**config.mk**
```make
export PLATFORM = asap7
export DESIGN_NAME = risc_int_ctrl
export DESIGN_NICKNAME = d
export VERILOG_FILES = /design/src/rtl/risc_int_pkg.sv /design/src/rtl/risc_int_ctrl_prio_enc.sv /design/src/rtl/risc_int_ctrl.sv
export SDC_FILE = /design/constraint.sdc
export NUM_CORES = 1
export LEC_CHECK = 0
export BUFFER_PORTS_ARGS = -buffer_cell BUFx3_ASAP7_75t_R
export CAP_MARGIN = 5
export CORE_AREA = 0.8 0.8 6.6 6.8
export CORNER = BC
export DETAILED_ROUTE_END_ITERATION = 8
export DIE_AREA = 0 0 7.4 7.6
export GPL_TIMING_DRIVEN = 0
export PLACE_DENSITY = 0.84
export RECOVER_POWER = 50
export SETUP_SLACK_MARGIN = 30.0
export SYNTH_ARGS = -nofsm -noshare
export SYNTH_HDL_FRONTEND = slang
export SYNTH_SLANG_ARGS = --single-unit
export TNS_END_PERCENT = 5
```
**constraint.sdc**
```tcl
# times in ps, capacitances in fF
create_clock -name clk -period 430 [get_ports clk]
set_input_delay 64.5 -clock clk [delete_from_list [all_inputs] [get_ports clk]]
set_output_delay 64.5 -clock clk [all_outputs]
set_load 1 [all_outputs]
```
**src/rtl/risc_int_pkg.sv**
```systemverilog
// Shared types and constants for the risc_int_ctrl interrupt controller.
package risc_int_pkg;

    typedef enum logic [2:0] {
        IDLE  = 3'd0,
        PEND  = 3'd1,
        SERV  = 3'd2,
        PEND2 = 3'd3,
        SERV2 = 3'd4
    } int_state_e;

    localparam int          DEF_N_SRC    = 4;
    localparam logic [31:0] DEF_BASE_VEC = 32'h0000_0100;
    localparam int          VEC_STRIDE   = 4;

    // Byte offset of a source's handler from the base vector.
    function automatic logic [31:0] vec_offset(input logic [2:0] id);
        return 32'(VEC_STRIDE) * {29'b0, id};
    endfunction

endpackage

```
**src/rtl/risc_int_ctrl_prio_enc.sv**
```systemverilog
// int_prio_enc: combinational lowest-index-first priority encoder.
module int_prio_enc #(
    parameter int N = 4
) (
    input  logic [N-1:0] req,
    output logic         valid,
    output logic [2:0]   id
);

    always_comb begin
        valid = |req;
        id    = '0;
        // Scan downward so the lowest set index is the one left standing.
        for (int i = N - 1; i >= 0; i--) begin
            if (req[i]) id = 3'(i);
        end
    end

endmodule

```
**src/rtl/risc_int_ctrl.sv**
```systemverilog
// risc_int_ctrl: edge-detecting, masked, fixed-priority interrupt controller.
// Define RISC_INT_NEST_EN to allow one level of preemption of an in-service handler.
module risc_int_ctrl
    import risc_int_pkg::*;
#(
    parameter int               N_SRC    = DEF_N_SRC,
    parameter int               VEC_W    = 32,
    parameter logic [VEC_W-1:0] BASE_VEC = VEC_W'(DEF_BASE_VEC)
) (
    input  logic             clk,
    input  logic             rst,
    input  logic [N_SRC-1:0] src,
    input  logic             mask_we,
    input  logic [N_SRC-1:0] mask_wdata,
    input  logic             ack,
    input  logic             iret,
    output logic             irq,
    output logic [VEC_W-1:0] vec,
    output logic [2:0]       isr_id,
    output logic             busy,
    output logic [N_SRC-1:0] pend,
    output logic [2:0]       dbg_state
);

    // Handshake: irq/vec/isr_id are held until the core samples ack=1 while a
    // request is presented; the core then pulses iret once when its handler is
    // done. ack without a presented request and iret without a handler in
    // service are ignored.

    int_state_e       state, state_n;
    logic [N_SRC-1:0] src_q;
    logic [N_SRC-1:0] mask;
    logic [2:0]       saved_id;

    logic [N_SRC-1:0] rises;
    logic [N_SRC-1:0] eligible;
    logic [N_SRC-1:0] clr;
    logic             enc_valid;
    logic [2:0]       enc_id;

    logic present;
    logic accept;
    logic finish;
    logic restore;

    assign rises     = src & ~src_q;
    assign eligible  = pend & ~mask;
    assign clr       = accept ? (N_SRC'(1) << isr_id) : '0;
    assign dbg_state = state;

    int_prio_enc #(.N(N_SRC)) u_enc (
        .req   (eligible),
        .valid (enc_valid),
        .id    (enc_id)
    );

    always_ff @(posedge clk) begin
        if (!rst) state <= IDLE;
        else      state <= state_n;
    end

    always_comb begin
        state_n = state;
        present = 1'b0;
        accept  = 1'b0;
        finish  = 1'b0;
        restore = 1'b0;
        case (state)
            IDLE: begin
                if (enc_valid) begin
                    present = 1'b1;
                    state_n = PEND;
                end
            end
            PEND: begin
                if (ack) begin
                    accept  = 1'b1;
                    state_n = SERV;
                end
            end
            SERV: begin
                if (iret) begin
                    finish  = 1'b1;
                    state_n = IDLE;
                end
`ifdef RISC_INT_NEST_EN
                else if (enc_valid && (enc_id < isr_id)) begin
                    present = 1'b1;
                    state_n = PEND2;
                end
`endif
            end
            PEND2: begin
                if (ack) begin
                    accept  = 1'b1;
                    state_n = SERV2;
                end
            end
            SERV2: begin
                if (iret) begin
                    restore = 1'b1;
                    state_n = SERV;
                end
            end
            default: state_n = IDLE;
        endcase
    end

    always_ff @(posedge clk) begin
        if (!rst) begin
            src_q    <= '0;
            mask     <= '0;
            pend     <= '0;
            irq      <= 1'b0;
            vec      <= '0;
            isr_id   <= '0;
            busy     <= 1'b0;
            saved_id <= '0;
        end else begin
            src_q <= src;
            if (mask_we) mask <= mask_wdata;
            // A new edge on the source being acknowledged keeps it pending.
            pend <= (pend & ~clr) | rises;
            if (present) begin
                irq    <= 1'b1;
                vec    <= BASE_VEC + VEC_W'(vec_offset(enc_id));
                isr_id <= enc_id;
                if (state == SERV) saved_id <= isr_id;
            end
            if (accept) begin
                irq  <= 1'b0;
                busy <= 1'b1;
            end
            if (finish)  busy   <= 1'b0;
            if (restore) isr_id <= saved_id;
        end
    end

endmodule
```
# ---- Word level (Yosys, flattened, before mapping)
# Index checks and enable logic that the tools add are counted.
dict set report word_totals {
  reg_bits 55
  in_bits 13
  elab_cells 56
}
dict set report op_classes {
  n_addsub 1
  n_eq_ne 9
  shift 1
  mux 20
  bitwise_logic 8
  n_reduce_logical 8
}
# op n
set op_table {}
lappend op_table {{2-to-1 mux 3 bit} 7}
lappend op_table {{case mux 3 bit (5 select lines)} 1}
lappend op_table {{AND 4 bit} 3}
lappend op_table {{inverter 4 bit} 3}
lappend op_table {{adder 9 x 5 -> 10 bit, first input constant} 1}
lappend op_table {{!= test 2 bit, second input constant} 5}
lappend op_table {{2-to-1 mux 2 bit} 4}
lappend op_table {{2-to-1 mux 1 bit} 7}
lappend op_table {{== test 3 x 2 -> 1 bit, second input constant} 2}
lappend op_table {{OR reduction 2 bit} 3}
lappend op_table {{AND reduction 5 bit} 1}
lappend op_table {{2-to-1 mux 4 bit} 1}
lappend op_table {{bitwise OR 4 bit} 1}
lappend op_table {{OR reduction 4 bit} 1}
lappend op_table {{<< shifter 1 x 3 -> 4 bit, first input constant} 1}
lappend op_table {{== test 3 x 1 -> 1 bit, second input constant} 1}
lappend op_table {{== test 3 bit, second input constant} 1}
lappend op_table {{zero test 3 bit} 1}
lappend op_table {{AND reduction 2 bit} 1}
lappend op_table {{nonzero test 2 bit} 1}
lappend op_table {{inverter 1 bit} 1}

# ---- Logic depth before layout (Yosys ltp)
# Gate-level depths: netlist of run 1.
dict set report depth {
  word_depth 8
  ltp_mapped 5
}

# ---- Cells and area by module
# Synthesis of run 1 repeated with hierarchy kept, for this count alone.
dict set report hier_totals {
  cells_unflattened 142
  area_unflattened_um2 16.621
}
# module n_inst cells_per_inst area_each_um2 seq_area_each_um2
set modules_own_cells {}
lappend modules_own_cells {risc_int_ctrl 1 134 15.951 6.998}
lappend modules_own_cells {int_prio_enc 1 8 0.671 0.000}

# ---- Least setup slack after synthesis of run 1
# Ideal clock, no wire load.
dict set report synth_timing {
  kind {input -> register}
  startpoint {input ack}
  endpoint {register pend[3]}
  arrival_time_ps 138.3
  t_required_ps 420.8
  slack_ps 282.6
  cell_stages 4
  path_buffers 0
  path_cell_list {NAND2x1 -> OR2x2 -> OR4x1 -> AO32x1}
}
dict set report synth_via {
  elab_chain_len 6
}
# element line_no
set synth_lines {}
lappend synth_lines {{from (decl)} risc_int_ctrl.sv:15} ;# input logic ack,
lappend synth_lines {{2-to-1 mux 1 bit} {risc_int_ctrl.sv:76, risc_int_ctrl.sv:94}}
lappend synth_lines {{2-to-1 mux 1 bit} n/a}
lappend synth_lines {{2-to-1 mux 4 bit} risc_int_ctrl.sv:48} ;# assign clr = accept ? (N_SRC'(1) << isr_id) : '0;
lappend synth_lines {{inverter 4 bit} risc_int_ctrl.sv:123} ;# pend <= (pend & ~clr) | rises;
lappend synth_lines {{AND 4 bit} risc_int_ctrl.sv:123}
lappend synth_lines {{bitwise OR 4 bit} risc_int_ctrl.sv:123}
lappend synth_lines {{to (signal assigned)} risc_int_ctrl.sv:123}
lappend synth_lines {{to (decl)} risc_int_ctrl.sv:21} ;# output logic [N_SRC-1:0] pend,
# No other way between the ends.
# A chain may end at the register's enable or synchronous reset.

# ---- Final worst setup path of run 1
dict set report layout_timing {
  startpoint {register state[1] (netlist: dbg_state[1])}
  endpoint {output dbg_state[1]}
}
# element line_no
set layout_lines {}
lappend layout_lines {{from (decl)} risc_int_ctrl.sv:30} ;# int_state_e state, state_n;
lappend layout_lines {{from (signal assigned)} risc_int_ctrl.sv:59} ;# else state <= state_n;
lappend layout_lines {{to (decl)} risc_int_ctrl.sv:22} ;# output logic [2:0] dbg_state
# No word-level cell between the ends.

==> impl_metrics.py, run 1 <==
metrics = {
    "route": {
        "avgRoutedWirePerCell_um": 1.115,
        "wirelength_um": 272,
        "m3_length_um": 114,
        "drt-m2-wl_um": 109,
        "drt_iter0_markers": 30,
        "drt-pass1-iter-count": 2,
        "wl_m4_um": 32,
        "vias": 1239,
        "ant_nets": 0,
        "viasPerCell": 5.078,
        "remaining_drc_errors": 0,
    },
    "placement": {
        "io_buffers": 27,
        "gp_congestion": 0.4631,
        "hpwl_um": 229.3,
        "dp_cells": 240,
    },
    "floorplanning": {
        "start_util_pct": 48.56,
        "rows": 22,
        "die_h_um": 7.600,
        "ios": 57,
        "core_um2": 34.32,
        "die_x_um": 7.400,
        "dieArea_um2": 56.24,
    },
    "synth": {
        "synth_cells": 141,
        "ys_warn_count": 1,
        "syn_avg_cell_area_um2": 0.1182,
        "syn-cell-area_um2": 16.67,
        "yosysUniqueCellTypes": 25,
        "ys_seq_area_share_pct": 40.24,
        "synth-seq-cells": 23,
    },
    "clocking": {
        "root_buffer": "BUFx2",
        "clkSinkCount": 23,
        "insertion_delay_ps": 37,
        "cts.repair.resized": 0,
        "cts_hold_buf": 0,
        "path_clk_slew_ps": 32,
        "numCtsBuffers": 3,
        "clockBufferDepth": 2,
        "cts_tree": "done",
        "htree_levels": 1,
        "post-cts-setup-buffers": 0,
    },
    "pwr": {
        "finalPower_uw": 223.0,
        "power_density_nw_per_um2": 10140,
        "leakage_nw": 13.46,
        "peakVddDrop_uv": 7511,
    },
    "finish": {
        "drive_gt1_share_pct": 46.00,
        "layout-area-overhead-vs-synth_pct": 31.93,
        "final_util_pct": 64.06,
        "final_cell_mix": "37 x BUFx2, 29 x TIELOx1, 25 x BUFx3, 23 x DFFHQNx1, 14 x INVx1",
        "fillCellCount": 200,
        "fin_cells": 244,
        "final_common_cell": "BUFx2",
        "antenna_cells": 0,
        "nNetsFinal": 214,
    },
    "timing": {
        "fmax_mhz": 5350,
        "finalSetupViolCount": 0,
        "fin_crit_sh_pct": 43.47,
        "max-slew-margin-rel_pct": 85.44,
        "finalSetupTns_ps": 0,
        "drv_slew": 0,
        "skew_ps": 4.283,
        "worst_slew_pin_slew_ps": 46.61,
        "rsz0062_at_grt": "false",
        "fin_crit_ps": 186.9,
        "hold_violations": 0,
    },
    "worst_hold_path": {
        "hold_path_class": "input pin to register",
    },
    "run_status": {
        "status": "completed",
    },
    "setup_path": {
        "critPathKind": "register to primary output",
        "cp.arrival_ps": 122,
        "crit_fanout": 7,
        "end_kind": "primary output",
        "cp-start-kind": "register",
        "worst_ep_required_time_ps": 366,
    },
    "global_route": {
        "grt_max_degree": 15,
        "grtUsageTotal_pct": 6.316,
        "grt_pass1_vias": 1172,
        "grt_first_pass_wirelength_um": 453,
        "grt_overflow": 0,
    },
    "flow_run": {
        "max_cap_viol_count": 0,
    },
}
[critical path, cell delays in order (launching register included)]
cell	delay [ps]
DFFHQNx1	39
BUFx2	22
INVx1	11
BUFx3	14
[cell type report]
type                       instances  area (um2)  area share [%]
inverter                          20      0.9623           4.377
multi-input combinational         64       6.299           28.65
tap                               44       1.283           5.836
sequential                        23       6.707           30.50
timing repair buffer              27       2.333           10.61
tie                               29       1.268           5.769
buffer                            33       2.479           11.27
clock buffer                       4      0.6561           2.984
[state kept, by name (all words and copies together) (netlist names)]
| register | flops |
|---|---|
| mask | 4 |
| pend | 4 |
| src_q | 4 |
| dbg_state | 3 |
| isr_id | 3 |
| vec | 3 |
| busy | 1 |
| irq | 1 |
[through the flow]
step | setup slack, ps | instance area, um2 | hold WS [ps]
floorplan | 282.6 | 17.89 | 34.88
global placement | 261.5 | 21.53 | 35.03
detailed placement | 260.7 | 21.53 | 35.52
CTS | 241.4 | 22.19 | 35.92
global route | 237.3 | 21.99 | 34.27
finish | 243.1 | 21.99 | 35.59
[Yosys cell counts]
master    instances  share of area [%]
AND2x2            6                3.1
OA21x2            5                3.1
AND3x1            5                2.6
NAND2x1          13                6.8
NOR2x1            1               0.52
OR4x1             1               0.61
BUFx4f            1               0.70
AND3x4            1                1.2
DFFHQNx1         23                 40
TIELOx1           1               0.26
AND4x1            5                3.1
OR2x2             2                1.0
AO22x1            1               0.79
AND4x2            1               0.70
AO22x2            2                1.7
OR3x1             2                1.0
INVx1            14                3.7
AO21x1            6                3.1
AO21x2            1               0.61
BUFx6f            1               0.87
OA211x2           6                4.2
BUFx2            31                 14
AO32x1            5                3.5
INVx2             6                2.1
OAI21x1           1               0.70
[where the power goes]
group	switching, mW	internal (mW)
combinational	0.0276	0.0335
sequential	0.00427	0.0907
clock	0.0265	0.0405
total	0.0584	0.165
[per-layer routing]
| layer | part of all wire, % | global-route usage (%) |
|---|---|---|
| M2 | 40 | 14.07 |
| M3 | 42 | 11.49 |
| M5 | 5.9 | 2.302 |
| M6 | 0 | 0 |
| M7 | 0 | 0 |
| M4 | 12 | 3.370 |
[path summary, 6_finish.rpt]
path	startpoint	end	slack (ps)	cells after the start
worst max-delay path	dbg_state[1]$_SDFFE_PN0P_	dbg_state[1]	243	3
worst min-delay path	src[3]	src_q[3]$_SDFF_PN0_	36	2
worst max register to register	dbg_state[1]$_SDFFE_PN0P_	vec[2]$_SDFFE_PN0P_	268	5
worst min register to register	src_q[1]$_SDFF_PN0_	pend[1]$_SDFF_PN0_	36	1
[cell families after synthesis]
family	count (synthesis)	share of synthesized area, %
AOI/OAI and AO/OA	27	17.76
buffers and inverters	53	20.91
DFF	23	40.24
other	1	0.2625
and+or+nand+nor	37	20.82
Note: power is estimated with default switching activity, not from simulation.
==> inputs of run 2 (changes only) <==
--- a/config.mk
+++ b/config.mk
@@ -5,14 +5,15 @@
 export SDC_FILE = /design/constraint.sdc
 export NUM_CORES = 1
 export LEC_CHECK = 0
+export ABC_AREA = 1
 export BUFFER_PORTS_ARGS = -buffer_cell BUFx3_ASAP7_75t_R
 export CAP_MARGIN = 5
-export CORE_AREA = 0.8 0.8 6.6 6.8
+export CORE_AREA = 0.8 0.8 7.1 7.3
 export CORNER = BC
 export DETAILED_ROUTE_END_ITERATION = 8
-export DIE_AREA = 0 0 7.4 7.6
+export DIE_AREA = 0 0 7.9 8.1
 export GPL_TIMING_DRIVEN = 0
-export PLACE_DENSITY = 0.84
+export PLACE_DENSITY = 0.79
 export RECOVER_POWER = 50
 export SETUP_SLACK_MARGIN = 30.0
 export SYNTH_ARGS = -nofsm -noshare
==> constraint.sdc (replaced) <==
# times in ps, capacitances in fF
create_clock -name clk -period 180 [get_ports clk]
set_input_delay 27 -clock clk [delete_from_list [all_inputs] [get_ports clk]]
set_output_delay 27 -clock clk [all_outputs]
set_load 1 [all_outputs]
==> impl_metrics.py, run 2 <==
metrics = {
    "run_status": {
        "status": "completed",
    },
    "setup_path": {
        "crit_fanout": 7,
        "critPathKind": "register to register",
        "critPathMostFrequentCell": "NAND2x2",
        "r2r_slack_ps": 20,
        "startpoint": "dbg_state[0]$_SDFFE_PN0P_",
        "critPathMaxStageDelay_ps": 39,
        "crit_buf_inv": 2,
        "cp_top_family": "buffers and inverters",
        "cp-start-kind": "register",
        "r2r-end": "vec[2]$_SDFFE_PN0P_",
        "cp.arrival_ps": 185,
        "cp-endpoint": "vec[2]$_SDFFE_PN0P_",
        "worst_ep_required_time_ps": 204,
        "end_kind": "register",
        "crit_slowest_cell": "DFFHQNx1",
        "worst-path-stages": 7,
        "crit_chain": "BUFx2 > NAND2x2 > NOR2x2 > OAI21x1 > INVx4 > NAND2x2 > AOI21x1",
        "worstRegToRegCells": 7,
        "timing.rr.start": "dbg_state[0]$_SDFFE_PN0P_",
    },
    "synth": {
        "yosysMostFrequentCell": "BUFx2",
        "yosysUniqueCellTypes": 27,
        "synth_ff_type": "DFFHQNx1",
        "synth_compound_gate_area_share_pct": 18.48,
        "syn_avg_cell_area_um2": 0.1159,
        "ys_seq_area_share_pct": 35.71,
        "syn-cell-area_um2": 18.78,
        "synthSimpleGateAreaFrac_pct": 24.38,
        "synth-xor-area-share_pct": 0,
        "synth-seq-cells": 23,
        "yosys-top-cells-count": "31 x BUFx2, 23 x DFFHQNx1, 19 x INVx1",
        "synthAdderAreaFrac_pct": 0,
        "synthArstFlopShare_pct": 0,
        "synth_comb_area_leader": "simple AND/OR/NAND/NOR gates",
        "yosysTopAreaCellShare_pct": 35.71,
        "synth_top_cell_by_area": "DFFHQNx1",
        "ys_top_cells_by_area": "DFFHQNx1 36%, BUFx2 12%, NAND2x1 5.6%, NOR2x1 5.6%, OA21x2 5.4%",
        "synth_cells": 162,
        "ys_warn_count": 1,
    },
    "route": {
        "avgRoutedWirePerCell_um": 1.099,
        "m3_length_um": 140,
        "drt_iter0_markers": 23,
        "wirelength_um": 312,
        "viasPerCell": 4.789,
        "drt-m2-wl_um": 118,
        "wl_m4_um": 27,
        "ant_nets": 0,
        "vias": 1360,
        "drt-pass1-iter-count": 3,
        "remaining_drc_errors": 0,
    },
    "pwr": {
        "leakage_nw": 15.33,
        "power_density_nw_per_um2": 22240,
        "peakVddDrop_uv": 4927,
    },
    "floorplanning": {
        "core_um2": 40.59,
        "die_h_um": 8.100,
        "rows": 24,
        "die_x_um": 7.900,
        "ios": 57,
        "start_util_pct": 46.26,
        "dieArea_um2": 63.99,
    },
    "clocking": {
        "numCtsBuffers": 3,
        "htree_levels": 1,
        "cts_tree": "done",
        "path_clk_slew_ps": 28,
        "insertion_delay_ps": 36,
        "clkSinkCount": 23,
        "root_buffer": "BUFx2",
        "clockBufferDepth": 2,
    },
    "global_route": {
        "grt_pass1_vias": 1278,
        "grt_max_degree": 14,
        "grt_first_pass_wirelength_um": 495,
        "grtUsageTotal_pct": 6.141,
        "grt_overflow": 0,
    },
    "finish": {
        "final_common_cell": "BUFx2",
        "layout-area-overhead-vs-synth_pct": 34.86,
        "antenna_cells": 0,
        "drive_gt1_share_pct": 45.34,
        "largestRegisters": "mask x4, pend x4, src_q x4",
        "fin_cells": 284,
        "final_cell_mix": "49 x BUFx2, 29 x BUFx3, 29 x TIELOx1, 22 x DFFHQNx1, 21 x INVx1",
        "nNetsFinal": 250,
        "finish.instance_area_um2": 25.33,
    },
    "flow_run": {
        "max_cap_viol_count": 0,
    },
    "timing": {
        "finalSetupTns_ps": 0,
        "worst_slew_pin_slew_ps": 83.93,
        "finalSetupViolCount": 0,
        "hold_violations": 0,
        "rsz0062_at_grt": "true",
        "max-slew-margin-rel_pct": 73.77,
        "fin_crit_sh_pct": 89.07,
        "fin_crit_ps": 160.3,
        "fmax_mhz": 6237,
        "skew_ps": 3.312,
        "drv_slew": 0,
    },
    "placement": {
        "io_buffers": 27,
        "dp_cells": 265,
        "gp_congestion": 0.4855,
        "dpl_cell_area_um2": 23.79,
        "hpwl_um": 252.5,
    },
    "worst_hold_path": {
        "hold_path_class": "input pin to register",
    },
}
==> run 2: power breakdown <==
group          leakage (nW)  switching [mW]  internal (mW)
clock                 0.359          0.0611         0.0605
combinational          11.2           0.110         0.0997
sequential             3.73          0.0119          0.220
==> run 2: kinds of logic after synthesis <==
family,count (synthesis)
buffers and inverters,61
DFF,23
other,1
and+or+nand+nor,46
AOI/OAI and AO/OA,31
==> run 2: worst min path at each step <==
stage	endpoint	slack [ps]	cells past startpoint	start
3_5_place_dp	busy$_SDFFE_PP0P_	41	2	iret
2_1_floorplan	busy$_SDFFE_PP0P_	29	1	iret
6_report	busy$_SDFFE_PP0P_	0.7	2	iret
5_1_grt	mask[3]$_SDFFE_PN0P_	0.1	2	mask_wdata[3]
3_3_place_gp	busy$_SDFFE_PP0P_	40	2	iret
4_1_cts	busy$_SDFFE_PP0P_	0.2	2	iret
==> run 2: per-layer routing <==
layer  vias up  track usage [%]  part of all wire, %
M4          35            2.171                  8.7
M7           -                0                    0
M6           0                0                    0
M2         654            12.96                   38
M5           0            3.756                  8.3
M3          75            11.36                   45
M1         596                -                    -
==> run 2: timing repair <==
item | CTS | global route
resized for setup | 3 | 1
setup buffers | 9 | 1
pin swaps | 2 | 2
hold buffers | 1 | 4
endpoints found under the hold margin | 1 | 4
endpoints found under the setup margin | 8 | 10
==> run 2: worst reg2reg max path, delay by kind of cell (launching register included) <==
family | cells | stage delay, ps
flip-flops | 1 | 39
AO/OA/AOI/OAI | 2 | 36
buffers and inverters | 2 | 40
AND/OR/NAND/NOR | 3 | 35
==> run 2: cell type report <==
class                           instances  area [um2]
Tap cell                               48       1.400
Timing Repair Buffer                   42       3.470
Buffer                                 33       2.420
Fill cell                             224       15.27
Multi-Input combinational cell         77       8.106
Inverter                               28       1.487
Tie cell                               29       1.268
Clock buffer                            4      0.4520
Sequential cell                        23       6.721
==> run 2: per-stage QoR <==
| step | setup slack, ps | hold slack, ps | power, mW | util, % |
|---|---|---|---|---|
| global placement | 20.62 | 40.42 | 0.4319 | 58.62 |
| CTS | 26.67 | 0.1653 | 0.5674 | 62.10 |
| detailed placement | 19.92 | 41.08 | 0.4332 | 58.62 |
| global route | 13.26 | 0.09585 | 0.5809 | 62.39 |
| finish | 19.67 | 0.7164 | 0.5632 | 62.39 |
| floorplan | 30.38 | 28.51 | 0.3894 | - |
==> inputs of run 3 (changes only) <==
==> constraint.sdc (replaced) <==
# times in ps, capacitances in fF
create_clock -name clk -period 160 [get_ports clk]
set_input_delay 24 -clock clk [delete_from_list [all_inputs] [get_ports clk]]
set_output_delay 24 -clock clk [all_outputs]
set_load 1 [all_outputs]
==> impl_metrics.py, run 3 (same netlist as run 2, synthesis figures left out) <==
metrics = {
    "finish": {
        "seqCellArea_um2": 6.736,
        "fillCellCount": 224,
        "drive_gt1_share_pct": 46.86,
        "antenna_cells": 0,
        "finish.instance_area_um2": 25.76,
        "final_util_pct": 63.47,
        "layout-area-overhead-vs-synth_pct": 37.19,
        "multi_input_area_um2": 8.106,
        "final_common_cell": "BUFx2",
        "largestRegisters": "mask x4, pend x4, src_q x4",
        "nNetsFinal": 253,
        "final_cell_mix": "47 x BUFx2, 32 x BUFx3, 29 x TIELOx1, 21 x DFFHQNx1, 20 x INVx1",
    },
    "placement": {
        "io_buffers": 27,
        "dpl_cell_area_um2": 23.79,
        "hpwl_um": 252.5,
        "gp_congestion": 0.4855,
    },
    "floorplanning": {
        "rows": 24,
        "dieArea_um2": 63.99,
        "die_h_um": 8.100,
        "core_um2": 40.59,
        "ios": 57,
        "die_x_um": 7.900,
        "start_util_pct": 46.26,
    },
    "setup_path": {
        "critPathMaxStageDelay_ps": 54,
        "cp-start-kind": "register",
        "worst_ep_required_time_ps": 184,
        "cp-endpoint": "irq$_SDFFE_PP0P_",
        "crit_fanout": 7,
        "startpoint": "pend[2]$_SDFF_PN0_",
        "r2r_slack_ps": 7,
        "r2r-end": "irq$_SDFFE_PP0P_",
        "crit_slowest_cell": "DFFHQNx2",
        "critPathKind": "register to register",
        "worstRegToRegCells": 6,
        "end_kind": "register",
        "timing.rr.start": "pend[2]$_SDFF_PN0_",
        "cp.arrival_ps": 177,
        "crit_chain": "INVx6 > AOI22x1 > INVx2 > OAI21x1 > BUFx3 > AOI211x1",
    },
    "timing": {
        "worst_slew_pin_slew_ps": 83.45,
        "fin_crit_sh_pct": 95.66,
        "drv_slew": 0,
        "finalSetupViolCount": 0,
        "rsz0062_at_grt": "true",
        "hold_violations": 0,
        "fmax_mhz": 6534,
        "skew_ps": 3.143,
        "max-slew-margin-rel_pct": 73.92,
        "whs_ps": 5.013,
        "fin_crit_ps": 153.0,
    },
    "clocking": {
        "numCtsBuffers": 3,
        "htree_levels": 1,
        "path_clk_slew_ps": 30,
        "root_buffer": "BUFx2",
        "clockBufferDepth": 2,
        "insertion_delay_ps": 36,
        "cts_tree": "done",
        "clkSinkCount": 23,
    },
    "run_status": {
        "status": "completed",
    },
    "route": {
        "ant_nets": 0,
        "drt-pass1-iter-count": 3,
        "vias": 1370,
        "viasPerCell": 4.774,
        "wirelength_um": 311,
        "drt_iter0_markers": 19,
        "avgRoutedWirePerCell_um": 1.084,
        "remaining_drc_errors": 0,
    },
    "worst_hold_path": {
        "hold_path_class": "input pin to register",
        "hold_depth": 2,
    },
    "global_route": {
        "grtUsageTotal_pct": 6.293,
        "grt_pass1_vias": 1319,
        "grt_max_degree": 14,
        "grt_first_pass_wirelength_um": 511,
        "grt_overflow": 0,
    },
    "pwr": {
        "power_density_nw_per_um2": 24800,
        "peakVddDrop_uv": 5506,
        "leakage_nw": 15.92,
        "finalPower_uw": 639.0,
    },
    "flow_run": {
        "max_cap_viol_count": 0,
    },
}
run 3: cell count changes in the layout (fill, tap and decap cells not counted), sizes merged:
| cell | before | now |
|---|---|---|
| BUF | 79 | 82 |
run 3: report_power, final:
part | total (mW) | switching (mW) | internal (mW)
Sequential | 0.262 | 0.0140 | 0.248
Clock | 0.136 | 0.0675 | 0.0680
Combinational | 0.242 | 0.124 | 0.117
run 3: layer usage:
layer	share of wire [%]	vias up	wire length, um	GRT usage, %
M1	-	602	-	-
M2	37	654	115	13.26
M3	46	79	143	12.11
M4	9.3	35	29	2.103
M5	7.4	0	23	3.353
M6	0	0	0	0
M7	0	-	0	0
run 3: cell type report:
type | instances | share of cell area [%]
clock buffer | 4 | 1.754
inverter | 28 | 5.829
tie | 29 | 4.924
multi-input combinational | 77 | 31.47
sequential | 23 | 26.15
tap | 48 | 5.433
buffer | 33 | 9.960
timing repair buffer | 45 | 14.49
run 3: worst min path at each step:
stage / startpoint / to / slack [ps]
finish: mask_wdata[2] / mask[2]$_SDFFE_PN0P_ / 5
global route: mask_wdata[2] / mask[2]$_SDFFE_PN0P_ / 3
CTS: mask_wdata[2] / mask[2]$_SDFFE_PN0P_ / 5
detailed placement: iret / busy$_SDFFE_PP0P_ / 38
global placement: iret / busy$_SDFFE_PP0P_ / 37
floorplan: iret / busy$_SDFFE_PP0P_ / 26
run 3: metrics by stage:
| stage | instances | setup WS (ps) | TNS [ps] |
|---|---|---|---|
| finish | 287 | 6.951 | 0 |
| global route | 287 | 2.606 | 0 |
| CTS | 286 | 6.667 | 0 |
| detailed placement | 265 | -0.07809 | -0.07809 |
| global placement | 265 | 0.6244 | 0 |
| floorplan | 190 | 10.38 | 0 |
run 3: worst max-delay path, delay by kind of cell, from the launching register on:
| family | cells | cell delay [ps] |
|---|---|---|
| AO/OA/AOI/OAI | 3 | 45 |
| buffers and inverters | 3 | 41 |
| flip-flops | 1 | 54 |
run 3: what timing repair did:
| item | in CTS | in global routing |
|---|---|---|
| setup buffers | 9 | 1 |
| pin swaps | 2 | 2 |
| endpoints found under the setup margin | 24 | 24 |
| hold buffers | 8 | 0 |
| resized for setup | 3 | 1 |
| hold endpoints to repair | 8 | 0 |
